### src/rtl/ex_hazard_fwd_ctrl.sv
// ex_hazard_fwd_ctrl
// Hazard detection and operand-forwarding control for a 5-stage RISC-V pipe.
// It tracks the destination info of the instructions in ID/EX (slot E) and
// EX/MEM (slot M). From that it produces:
//   - registered forward selects for the EX operand muxes (rs1 -> forward_a,
//     rs2 -> forward_b), and
//   - combinational stall/bubble controls for load-use hazards and flushes.
//
// Ports:
//   clk, rst          pipeline clock, synchronous active-high reset
//   id_*              decoded fields of the instruction currently in ID
//   ex_flush          taken branch/jump in EX; kills the ID instruction
//   stall_out         hold PC and IF/ID this cycle
//   idex_bubble       ID/EX captures a NOP at the coming edge
//   forward_a/b       EX mux selects: 00 regfile, 01 MEM/WB, 10 EX/MEM
//   stall_count       saturating count of load-use stall cycles
module ex_hazard_fwd_ctrl #(
   parameter int REG_ADDR_W = 5,
   parameter int CNT_W      = 32
) (
   input  logic                  clk,
   input  logic                  rst,
   input  logic                  id_valid,
   input  logic [REG_ADDR_W-1:0] id_rs1,
   input  logic [REG_ADDR_W-1:0] id_rs2,
   input  logic                  id_use_rs1,
   input  logic                  id_use_rs2,
   input  logic [REG_ADDR_W-1:0] id_rd,
   input  logic                  id_regwrite,
   input  logic                  id_memread,
   input  logic                  ex_flush,
   output logic                  stall_out,
   output logic                  idex_bubble,
   output logic [1:0]            forward_a,
   output logic [1:0]            forward_b,
   output logic [CNT_W-1:0]      stall_count
);

   typedef struct packed {
      logic                  valid;
      logic [REG_ADDR_W-1:0] rd;
      logic                  regwrite;
      logic                  memread;
   } slot_t;

   localparam logic [1:0] FWD_RF  = 2'b00;
   localparam logic [1:0] FWD_WB  = 2'b01;
   localparam logic [1:0] FWD_MEM = 2'b10;

   slot_t e_q, m_q, e_nxt;
   logic  hazard;
   logic  e_load_rs1, e_load_rs2;

   // Two operand lanes share one select rule; lane 0 is rs1, lane 1 is rs2.
   logic [1:0][REG_ADDR_W-1:0] src;
   logic [1:0]                 use_src;
   logic [1:0][1:0]            fwd_nxt, fwd_q;

   assign src     = {id_rs2, id_rs1};
   assign use_src = {id_use_rs2, id_use_rs1};

   // A load still in E cannot feed the ID instruction yet; x0 never stalls.
   assign e_load_rs1 = id_use_rs1 && (id_rs1 == e_q.rd);
   assign e_load_rs2 = id_use_rs2 && (id_rs2 == e_q.rd);
   assign hazard     = id_valid && e_q.valid && e_q.memread && (e_q.rd != '0)
                       && (e_load_rs1 || e_load_rs2);

   // Flush wins: the ID instruction is dead, so there is nothing to hold.
   assign stall_out   = hazard && !ex_flush;
   assign idex_bubble = hazard || ex_flush;

   always_comb begin
      e_nxt = '0;
      if (!idex_bubble && id_valid) begin
         e_nxt.valid    = 1'b1;
         e_nxt.rd       = id_rd;
         e_nxt.regwrite = id_regwrite;
         e_nxt.memread  = id_memread;
      end
   end

   // Selects are computed against the slots as they will look once the ID
   // instruction reaches EX: today's E becomes EX/MEM, today's M becomes
   // MEM/WB. Checking E first makes the newest producer win.
   for (genvar op = 0; op < 2; op++) begin : g_fwd
      always_comb begin
         fwd_nxt[op] = FWD_RF;
         if (idex_bubble || !id_valid || !use_src[op] || (src[op] == '0))
            fwd_nxt[op] = FWD_RF;
         else if (e_q.valid && e_q.regwrite && (e_q.rd == src[op]))
            fwd_nxt[op] = FWD_MEM;
         else if (m_q.valid && m_q.regwrite && (m_q.rd == src[op]))
            fwd_nxt[op] = FWD_WB;
      end
   end

   always_ff @(posedge clk) begin
      if (rst) begin
         e_q         <= '0;
         m_q         <= '0;
         fwd_q       <= '0;
         stall_count <= '0;
      end else begin
         m_q   <= e_q;
         e_q   <= e_nxt;
         fwd_q <= fwd_nxt;
         if (stall_out && (stall_count != '1))
            stall_count <= stall_count + 1'b1;
      end
   end

   assign forward_a = fwd_q[0];
   assign forward_b = fwd_q[1];

endmodule

### config.mk
export PLATFORM = ihp-sg13g2
export DESIGN_NAME = ex_hazard_fwd_ctrl
export DESIGN_NICKNAME = d
export VERILOG_FILES = /design/src/rtl/ex_hazard_fwd_ctrl.sv
export SDC_FILE = /design/constraint.sdc
export NUM_CORES = 1
export LEC_CHECK = 0
export BUFFER_PORTS_ARGS = -buffer_cell sg13g2_buf_2
export CAP_MARGIN = 20
export CORE_MARGIN = 25
export CORE_UTILIZATION = 50
export CTS_CLUSTER_SIZE = 5
export DETAILED_ROUTE_END_ITERATION = 6
export PLACE_DENSITY = 0.78
export REMOVE_ABC_BUFFERS = 1
export SLEW_MARGIN = 20
export SYNTH_ARGS = -nofsm -noshare
export SYNTH_HDL_FRONTEND = slang
export SYNTH_SLANG_ARGS = --single-unit
### constraint.sdc
create_clock -name clk -period 1.41 [get_ports clk]
set_clock_uncertainty 0.05 [all_clocks]
set_input_delay 0.282 -clock clk [delete_from_list [all_inputs] [get_ports clk]]
set_output_delay 0.282 -clock clk [all_outputs]
set_load 0.01 [all_outputs]
==> flow_metrics.py, run 1 <==
metrics = {
    "critical_path": {
        "worstPathArrival_ns": 1.28,
        "critPathMaxFanout": 3,
        "cp-end-kind": "primary output",
        "required_ns": 1.08,
        "crit_type": "reg -> out",
        "worstSetupStartpointType": "flip-flop",
    },
    "drt": {
        "drc_errors": 0,
        "wl_metal3_um": 4440,
        "vias": 2756,
        "metal4WireLength_um": 527,
        "routed.top_layer": "Metal5",
        "drt_pass1_iterations": 4,
        "wl_per_cell_um": 22.5,
        "drtIter0Drc": 134,
        "ant_nets": 0,
        "post_drt_via_cell_ratio": 5.28,
        "wl_metal2_um": 6760,
        "wl_um": 11800,
    },
    "floorplan": {
        "initial_utilization": 0.531,
        "die-area_sq_mm": 0.0224,
        "core_area_sq_mm": 0.00934,
        "die_x_um": 150,
        "die_h_um": 150,
        "pin_count": 61,
        "taps": 0,
        "row_count": 25,
    },
    "cts": {
        "clkTransAtPathRegs_ns": 0.05,
        "cts-root-buf": "buf_4",
        "htree_levels": 3,
        "cts_inserted_buffers": 9,
        "cts_hold_repair.buffers": 0,
        "numClockSinks": 51,
        "clockBufferDepth": 2,
        "clock_latency_ns": 0.23,
        "cts_tree": "built",
    },
    "yosys": {
        "syn-cell-area_sq_mm": 0.00496,
        "synth_top_area_frac": 0.503,
        "yosys-top-cells-area": "dfrbpq_1, mux2_1, xor2_1",
        "yosysSeqAreaShare": 0.503,
        "synth_cell_types": 29,
        "syn_inst": 292,
        "synth-warning-count": 1,
        "ys_ff_latch": 51,
        "synth_top_area_cell": "dfrbpq_1",
        "avgSynthCellArea_sq_um": 17.0,
    },
    "grt": {
        "grt_pass1_vias": 2748,
        "grt_pass1_wl_um": 18000,
        "gr-usage-all-layers": 0.0716,
        "grt_max_degree": 9,
        "grt_antenna_before_repair": 0,
        "grt_overflow_total": 0,
    },
    "hold_path": {
        "hold_class": "in -> reg",
    },
    "timing": {
        "setup_violations": 37,
        "worst_slew_pin_slew_ns": 0.211,
        "hold_viol_final": 0,
        "finalCriticalPeriod_ns": 1.61,
        "post-route-period-util": 1.14,
        "drv_fanout": 0,
        "max_freq_mhz": 621,
        "rsz0062_at_grt": "true",
        "finalMaxSlewViolations": 0,
        "relSlewSlack": 0.916,
        "fin_ws_ns": -0.200,
    },
    "placed_design": {
        "hpwl_um": 8350,
        "pre_cts_slack_ns": -0.202,
        "io_buffers": 60,
        "place.gp.congestion": 0.530,
        "place_area_sq_mm": 0.00638,
    },
    "pwr": {
        "powerDensity_mw_per_mm2": 370,
        "ir_drop_mv": 3.28,
        "p_leak_nw": 176,
    },
    "final_layout": {
        "fin_area_sq_mm": 0.00725,
        "fillers": 394,
        "multi_input_area_sq_mm": 0.00248,
        "syn2layout_area_growth_pct": 46.1,
        "final_layout_size_suffix_gt1_frac": 0.274,
        "antenna_cells": 0,
        "layout.nets": 542,
        "final-seq-area_sq_mm": 0.00251,
    },
    "run": {
        "maxCapViolations": 0,
    },
    "run_status": {
        "violations": "negative setup slack",
        "status": "complete, but fails checks",
    },
}
-- final cells by class --
cell class / instances / area share
timing repair buffer: 177 / 0.222
inverter: 20 / 0.0163
clock buffer: 9 / 0.0180
multi-input combinational: 209 / 0.342
clock inverter: 5 / 0.00375
sequential: 51 / 0.346
tie: 51 / 0.0511
-- cell usage after synthesis (all sizes together) --
master and number:
and4 5, a22oi 1, and2 9, a21o 5, xor2 18, nor3 16, nand3b 4, nand2 9
o21ai 14, nand3 13, nor4 10, or4 3, and3 1, nand4 9, mux2 15, nand2b 3
a21oi 15, or3 8, xnor2 4, inv 20, dfrbpq 51, nor2 26, nor2b 21, tiehi 1
buf 11
-- layer usage --
| metal | track usage | vias up |
|---|---|---|
| Metal2 | 0.204 | 1217 |
| Metal3 | 0.0942 | 82 |
| Metal4 | 0.00125 | 2 |
| Metal1 | - | 1455 |
| Metal5 | 0 | - |
-- critical path, cell delays in order (launching register included) --
cell	delay (ns)
dfrbpq_2	0.20
xor2_1	0.13
nor3_1	0.17
a22oi_1	0.16
buf_2	0.12
o21ai_1	0.14
buf_2	0.14
-- placed cells by master (no fill, tap or decap), types with 3 or more instances in the layout --
cell type  count
buf_2         73
o21ai_1       14
xor2_1        18
tiehi         51
nand3_1       13
and4_2         3
inv_1         22
nor2_1        24
mux2_1        15
a21oi_1       10
buf_4         13
nand4_1        9
nand2_1        8
dfrbpq_2       7
or3_1          7
a21oi_2        5
a21o_1         5
nor2b_1       20
nand3b_1       4
and2_1         9
xnor2_1        4
buf_1         90
dfrbpq_1      44
nor4_2         8
buf_8         10
nor3_2        14
or4_1          3
-- kinds of logic (layout without fill, tap and decap cells) --
kind of cell,Yosys count,count (layout),share of synthesized area
muxes,15,15,0.0548
xor gates and xnor gates,22,22,0.0644
buffers and inverters,31,211,0.0391
and+or+nand+nor,137,137,0.269
other,1,51,0.00146
DFF,51,51,0.503
AOI/OAI and AO/OA,35,35,0.0680
-- worst paths after layout --
path | from | slack, ns | depth (start not counted) | end
min | id_memread | 0.14 | 2 | e_q[0]$_SDFF_PP0_
min reg2reg | e_q[1]$_SDFF_PP0_ | 0.24 | 1 | m_q[1]$_SDFF_PP0_
max | e_q[4]$_SDFF_PP0_ | -0.20 | 6 | idex_bubble
max reg2reg | e_q[4]$_SDFF_PP0_ | -0.11 | 9 | stall_count[26]$_SDFFE_PP0P_
-- where the power goes --
part | total, W | internal, W | switching [W]
combinational | 0.000153 | 0.0000670 | 0.0000856
sequential | 0.00197 | 0.00196 | 0.00000466
clock | 0.000567 | 0.000246 | 0.000321
total | 0.00269 | 0.00227 | 0.000411
-- timing repair --
item / 4_1_cts / 5_1_grt
hold endpoints to repair: 0 / 0
setup buffers: 45 / 14
resized for setup: 40 / 32
endpoints found under the setup margin: 37 / 46
pin swaps: 28 / 17
-- stage by stage --
stage               power [W]  instances  hold WS (ns)  setup TNS [ns]   util
finish                0.00269        522         0.141           -1.88  0.776
global route          0.00277        522         0.111           -6.14  0.776
CTS                   0.00268        520         0.133          -0.961  0.754
detailed placement    0.00212        469         0.220           -6.03  0.683
global placement      0.00211        469         0.212           -4.85  0.683
floorplan             0.00204        331         0.204           -5.35      -
-- sequential cells by signal (all words and copies together) (netlist names) --
name,cells
forward_b,2
e_q,8
forward_a,2
m_q,7
stall_count,32
Power figures use the tool's default switching activity.
==> run 2: changes to the inputs <==
--- a/config.mk
+++ b/config.mk
@@ -11,6 +11,7 @@
 export CORE_UTILIZATION = 50
 export CTS_CLUSTER_SIZE = 5
 export DETAILED_ROUTE_END_ITERATION = 6
+export GPL_TIMING_DRIVEN = 0
 export PLACE_DENSITY = 0.78
 export REMOVE_ABC_BUFFERS = 1
 export SLEW_MARGIN = 20
==> constraint.sdc (replaced) <==
create_clock -name clk -period 1.41 [get_ports clk]
set_clock_uncertainty 0.05 [all_clocks]
set_input_delay 0.282 -clock clk [delete_from_list [all_inputs] [get_ports clk]]
set_output_delay 0.282 -clock clk [all_outputs]
set_load 0.05 [all_outputs]
==> run 2 against run 1 <==
  * The run still ends with negative setup slack unresolved
  * Die area did not move
  * Clock-buffer cell count unchanged
  * Highest routed layer is now Metal4
  * Largest power group unchanged
  * Combinational power is 11% lower
  * Clock power about the same
==> flow_metrics.py, run 2 (same netlist as run 1, synthesis figures left out) <==
metrics = {
    "floorplan": {
        "die_x_um": 150,
        "pin_count": 61,
        "taps": 0,
        "die-area_sq_mm": 0.0224,
        "row_count": 25,
        "core_area_sq_mm": 0.00934,
        "die_h_um": 150,
        "initial_utilization": 0.531,
    },
    "final_layout": {
        "layout.nets": 481,
        "fin_util": 0.732,
        "syn2layout_area_growth_pct": 37.8,
        "final_cell_mix": "buf_2, tiehi, buf_1",
        "final-seq-area_sq_mm": 0.00253,
        "fillers": 402,
        "final_layout_size_suffix_gt1_frac": 0.297,
        "layout_commonest_cell": "buf_2",
        "largestRegisters": "stall_count x32, e_q x8, m_q x7",
        "largest_reg_flops": 32,
        "regMostFlops": "stall_count",
        "antenna_cells": 0,
        "fin_cells": 461,
        "multi_input_area_sq_mm": 0.00247,
    },
    "drt": {
        "vias": 2489,
        "wl_um": 10900,
        "drtIter0Drc": 213,
        "post_drt_via_cell_ratio": 5.40,
        "drc_errors": 0,
        "metal4WireLength_um": 298,
        "wl_metal2_um": 6360,
        "drt_pass1_iterations": 4,
        "wl_metal3_um": 4290,
        "wl_per_cell_um": 23.7,
        "ant_nets": 0,
        "routed.top_layer": "Metal4",
    },
    "critical_path": {
        "crit_chain": "xor2_1, nor3_2, a22oi_1, buf_2, o21ai_1, buf_4",
        "worstSetupStartpointType": "flip-flop",
        "cp-end-kind": "primary output",
        "slowest_delay_ns": 0.21,
        "crit_buf_inv": 2,
        "critical-path-top-delay-family": "buffers and inverters",
        "r2r_start": "e_q[2]$_SDFF_PP0_",
        "crit_type": "reg -> out",
        "critPathMaxFanout": 4,
        "required_ns": 1.08,
        "critPathSlowestCell": "dfrbpq_2",
        "worstPathArrival_ns": 1.23,
        "crit_start": "e_q[2]$_SDFF_PP0_",
    },
    "placed_design": {
        "pre_cts_slack_ns": -0.385,
        "io_buffers": 60,
        "place_inst": 409,
        "hpwl_um": 7750,
        "place.gp.congestion": 0.526,
    },
    "pwr": {
        "ir_drop_mv": 3.51,
        "p_switching_w": 0.000408,
        "share_seq_of_total_power": 0.737,
        "internal-power_w": 0.00226,
        "sw_frac_of_total": 0.153,
        "clkPwrFrac": 0.213,
        "powerDensity_mw_per_mm2": 391,
        "p_leak_nw": 202,
        "finalPower_w": 0.00267,
        "power_frac_comb": 0.051,
    },
    "cts": {
        "cts-root-buf": "buf_4",
        "numClockSinks": 51,
        "cts_hold_repair.buffers": 0,
        "clockBufferDepth": 2,
        "cts_inserted_buffers": 9,
        "clkTransAtPathRegs_ns": 0.05,
        "clock_latency_ns": 0.24,
        "cts_tree": "built",
        "htree_levels": 3,
    },
    "timing": {
        "max_freq_mhz": 642,
        "setup_violations": 42,
        "hold-worst-slack_ns": 0.143,
        "rsz0062_at_grt": "true",
        "fin_ws_ns": -0.148,
        "hold_viol_final": 0,
        "finalCriticalPeriod_ns": 1.56,
        "relSlewSlack": 0.916,
        "drv_fanout": 0,
        "worst_slew_pin_slew_ns": 0.212,
        "post-route-period-util": 1.11,
        "finalMaxSlewViolations": 0,
    },
    "grt": {
        "grt_antenna_before_repair": 0,
        "gr-usage-all-layers": 0.0637,
        "grt_pass1_wl_um": 15800,
        "grt_overflow_total": 0,
        "grt_max_degree": 9,
        "grt_pass1_vias": 2432,
    },
    "run_status": {
        "violations": "negative setup slack",
        "status": "complete, but fails checks",
    },
    "hold_path": {
        "min_from": "id_rd[0]",
        "hold_class": "in -> reg",
    },
    "run": {
        "maxCapViolations": 0,
    },
}
[run 2: changes by cell type in the layout (fill, tap and decap cells not counted), sizes merged]
| cell | before | now |
|---|---|---|
| buf | 186 | 125 |
[run 2: power by group through the flow]
stage                     Sequential (W)  Clock [W]  Combinational (W)
after floorplan                  0.00199          0          0.0000555
after global placement           0.00199          0           0.000102
after detailed placement         0.00199          0           0.000112
after CTS                        0.00197   0.000580           0.000121
after global routing             0.00196   0.000642           0.000150
final                            0.00197   0.000568           0.000136
[run 2: path summary, 6_finish.rpt]
kind / to / slack [ns] / cells after the start
max: idex_bubble / -0.15 / 6
min: e_q[2]$_SDFF_PP0_ / 0.14 / 2
min reg2reg: m_q[1]$_SDFF_PP0_ / 0.24 / 1
max reg2reg: stall_count[13]$_SDFFE_PP0P_ / -0.13 / 10
[run 2: cell type report]
type	instances	area share
multi-input cells	209	0.361
flip-flops and latches	51	0.370
tie cells	51	0.0541
inverters	20	0.0188
repair buffers	116	0.173
clock buffers	9	0.0191
clock inverters	5	0.00398
[run 2: timing repair]
item	4_1_cts	5_1_grt
setup buffers	27	14
pin swaps	28	27
gates resized for setup	62	23
endpoints found under the setup margin	41	46
[run 2: per-layer routing]
metal | track usage | vias to the layer above
Metal1 | - | 1336
Metal2 | 0.173 | 1106
Metal3 | 0.0909 | 47
Metal4 | 0.000624 | 0
Metal5 | 0 | -
[run 2: through the flow]
step	setup TNS [ns]	cell area, sq um
floorplan	-10.49	5240
global placement	-18.02	5780
detailed placement	-10.48	5910
CTS	-1.72	6610
global route	-5.87	6840
finish	-2.35	6840
[run 2: worst reg2reg max path, delay by kind of cell (launching register included)]
| family | cells | stage delay [ns] |
|---|---|---|
| and+or+nand+nor | 3 | 0.35 |
| DFF | 1 | 0.21 |
| AOI/OAI and AO/OA | 1 | 0.13 |
| muxes | 1 | 0.18 |
| xor gates and xnor gates | 1 | 0.11 |
| buffers and inverters | 4 | 0.39 |
==> run 3: changes to the inputs <==
--- a/config.mk
+++ b/config.mk
@@ -12,7 +12,7 @@
 export CTS_CLUSTER_SIZE = 5
 export DETAILED_ROUTE_END_ITERATION = 6
 export GPL_TIMING_DRIVEN = 0
-export PLACE_DENSITY = 0.78
+export PLACE_DENSITY_LB_ADDON = 0.25
 export REMOVE_ABC_BUFFERS = 1
 export SLEW_MARGIN = 20
 export SYNTH_ARGS = -nofsm -noshare
==> run 3 against run 2 <==
  * The run still ends with negative setup slack unresolved
  * Power fell by 0.68%
  * Global-route usage down 0.077 points
  * Sequential power about the same
  * Register-to-register slack hardly changed
  * Largest cell class unchanged
  * Highest routed layer unchanged
==> flow_metrics.py, run 3 (same netlist as run 1, synthesis figures left out) <==
metrics = {
    "grt": {
        "grt_antenna_before_repair": 0,
        "grt_overflow_total": 0,
        "grt_max_degree": 9,
        "gr-usage-all-layers": 0.0629,
        "grt_pass1_wl_um": 15500,
        "grt_pass1_vias": 2319,
    },
    "run_status": {
        "violations": "negative setup slack",
        "status": "complete, but fails checks",
    },
    "critical_path": {
        "cp-end-kind": "primary output",
        "r2r_start": "stall_count[17]$_SDFFE_PP0P_",
        "reg2reg_to": "stall_count[10]$_SDFFE_PP0P_",
        "crit_buf_inv": 2,
        "crit_end": "idex_bubble",
        "path_depth": 6,
        "crit_type": "reg -> out",
        "critical-path-top-delay-family": "buffers and inverters",
        "crit_chain": "xor2_1, nor3_2, a22oi_1, buf_2, o21ai_1, buf_4",
        "worstSetupStartpointType": "flip-flop",
        "required_ns": 1.08,
        "crit_start": "e_q[4]$_SDFF_PP0_",
        "reg2reg_slack_ns": -0.13,
        "critPathSlowestCell": "dfrbpq_2",
        "critPathMaxFanout": 4,
        "slowest_delay_ns": 0.21,
        "reg2reg_depth": 9,
        "worstPathArrival_ns": 1.21,
    },
    "cts": {
        "cts-root-buf": "buf_4",
        "clock_latency_ns": 0.23,
        "cts_tree": "built",
        "cts_inserted_buffers": 9,
        "htree_levels": 3,
        "clockBufferDepth": 2,
        "numClockSinks": 51,
        "clkTransAtPathRegs_ns": 0.05,
    },
    "floorplan": {
        "die-area_sq_mm": 0.0224,
        "taps": 0,
        "die_x_um": 150,
        "row_count": 25,
        "core_area_sq_mm": 0.00934,
        "pin_count": 61,
        "initial_utilization": 0.531,
        "die_h_um": 150,
    },
    "pwr": {
        "powerDensity_mw_per_mm2": 391,
        "ir_drop_mv": 2.98,
        "p_leak_nw": 201,
    },
    "final_layout": {
        "largestRegisters": "stall_count x32, e_q x8, m_q x7",
        "final_cell_mix": "buf_2, tiehi, buf_1",
        "regMostFlops": "stall_count",
        "final-seq-area_sq_mm": 0.00253,
        "largest_reg_flops": 32,
        "fin_cells": 466,
        "fillers": 424,
        "syn2layout_area_growth_pct": 36.7,
        "layout_commonest_cell": "buf_2",
        "multi_input_area_sq_mm": 0.00242,
        "final_layout_size_suffix_gt1_frac": 0.285,
        "antenna_cells": 0,
        "layout.nets": 486,
    },
    "drt": {
        "drtIter0Drc": 211,
        "wl_per_cell_um": 22.5,
        "post_drt_via_cell_ratio": 5.17,
        "ant_nets": 0,
        "metal4WireLength_um": 206,
        "vias": 2409,
        "wl_metal3_um": 3900,
        "drt_pass1_iterations": 4,
        "wl_metal2_um": 6380,
        "wl_um": 10500,
        "drc_errors": 0,
    },
    "timing": {
        "relSlewSlack": 0.916,
        "tns_ns": -2.64,
        "finalCriticalPeriod_ns": 1.54,
        "hold_viol_final": 0,
        "finalMaxSlewViolations": 0,
        "max_freq_mhz": 649,
        "worst_slew_pin_slew_ns": 0.211,
        "drv_fanout": 0,
        "fin_ws_ns": -0.130,
        "setup_violations": 32,
        "rsz0062_at_grt": "true",
        "post-route-period-util": 1.09,
    },
    "placed_design": {
        "pre_cts_slack_ns": -0.387,
        "hpwl_um": 7680,
        "place_inst": 409,
        "place.gp.congestion": 0.510,
        "io_buffers": 60,
    },
    "run": {
        "maxCapViolations": 0,
    },
    "hold_path": {
        "min_from": "id_memread",
        "hold_class": "in -> reg",
    },
}
-- run 3: cell count changes in the layout (fill, tap and decap cells not counted), moves of 2 or more --
cell | before | now
buf_8 | 5 | 8
buf_2 | 62 | 64
nor4_1 | 2 | 6
nor4_2 | 8 | 4
buf_16 | 3 | 1
buf_1 | 42 | 44
-- run 3: power breakdown --
part / total [W] / internal, W / switching, W
Combinational: 0.000123 / 0.0000511 / 0.0000720
Clock: 0.000562 / 0.000246 / 0.000316
Sequential: 0.00197 / 0.00196 / 0.00000524
-- run 3: how the worst min path moves through the flow --
stage | endpoint | slack (ns) | cells past startpoint
after floorplan | m_q[1]$_SDFF_PP0_ | 0.20 | 1
after global placement | m_q[1]$_SDFF_PP0_ | 0.21 | 1
after detailed placement | m_q[1]$_SDFF_PP0_ | 0.23 | 1
after CTS | e_q[0]$_SDFF_PP0_ | 0.13 | 2
after global routing | e_q[0]$_SDFF_PP0_ | 0.11 | 2
final | e_q[0]$_SDFF_PP0_ | 0.14 | 2
-- run 3: stage by stage --
stage / utilization / hold WS [ns] / instance area, sq um / power (W)
6_report: 0.726 / 0.141 / 6780 / 0.00265
4_1_cts: 0.688 / 0.127 / 6430 / 0.00267
3_3_place_gp: 0.619 / 0.211 / 5780 / 0.00209
2_1_floorplan: - / 0.204 / 5240 / 0.00205
5_1_grt: 0.726 / 0.109 / 6780 / 0.00274
3_5_place_dp: 0.633 / 0.225 / 5910 / 0.00210
-- run 3: repair_timing --
item                       4_1_cts  5_1_grt
hold buffers                     0        0
pin swaps                       13       27
setup endpoints to repair       41       46
setup buffers                   27       20
gates resized for setup         41       31
-- run 3: layer usage --
layer | share of wire | up-vias | GRT usage
Metal5 | 0 | - | 0
Metal4 | 0.020 | 0 | 0
Metal3 | 0.37 | 45 | 0.0840
Metal2 | 0.61 | 1021 | 0.179
Metal1 | - | 1343 | -
-- run 3: layout make-up --
type	instances	share of cell area
tie cells	51	0.0546
repair buffers	121	0.176
clock buffers	9	0.0193
flip-flops and latches	51	0.373
clock inverters	5	0.00401
inverters	20	0.0166
multi-input cells	209	0.357
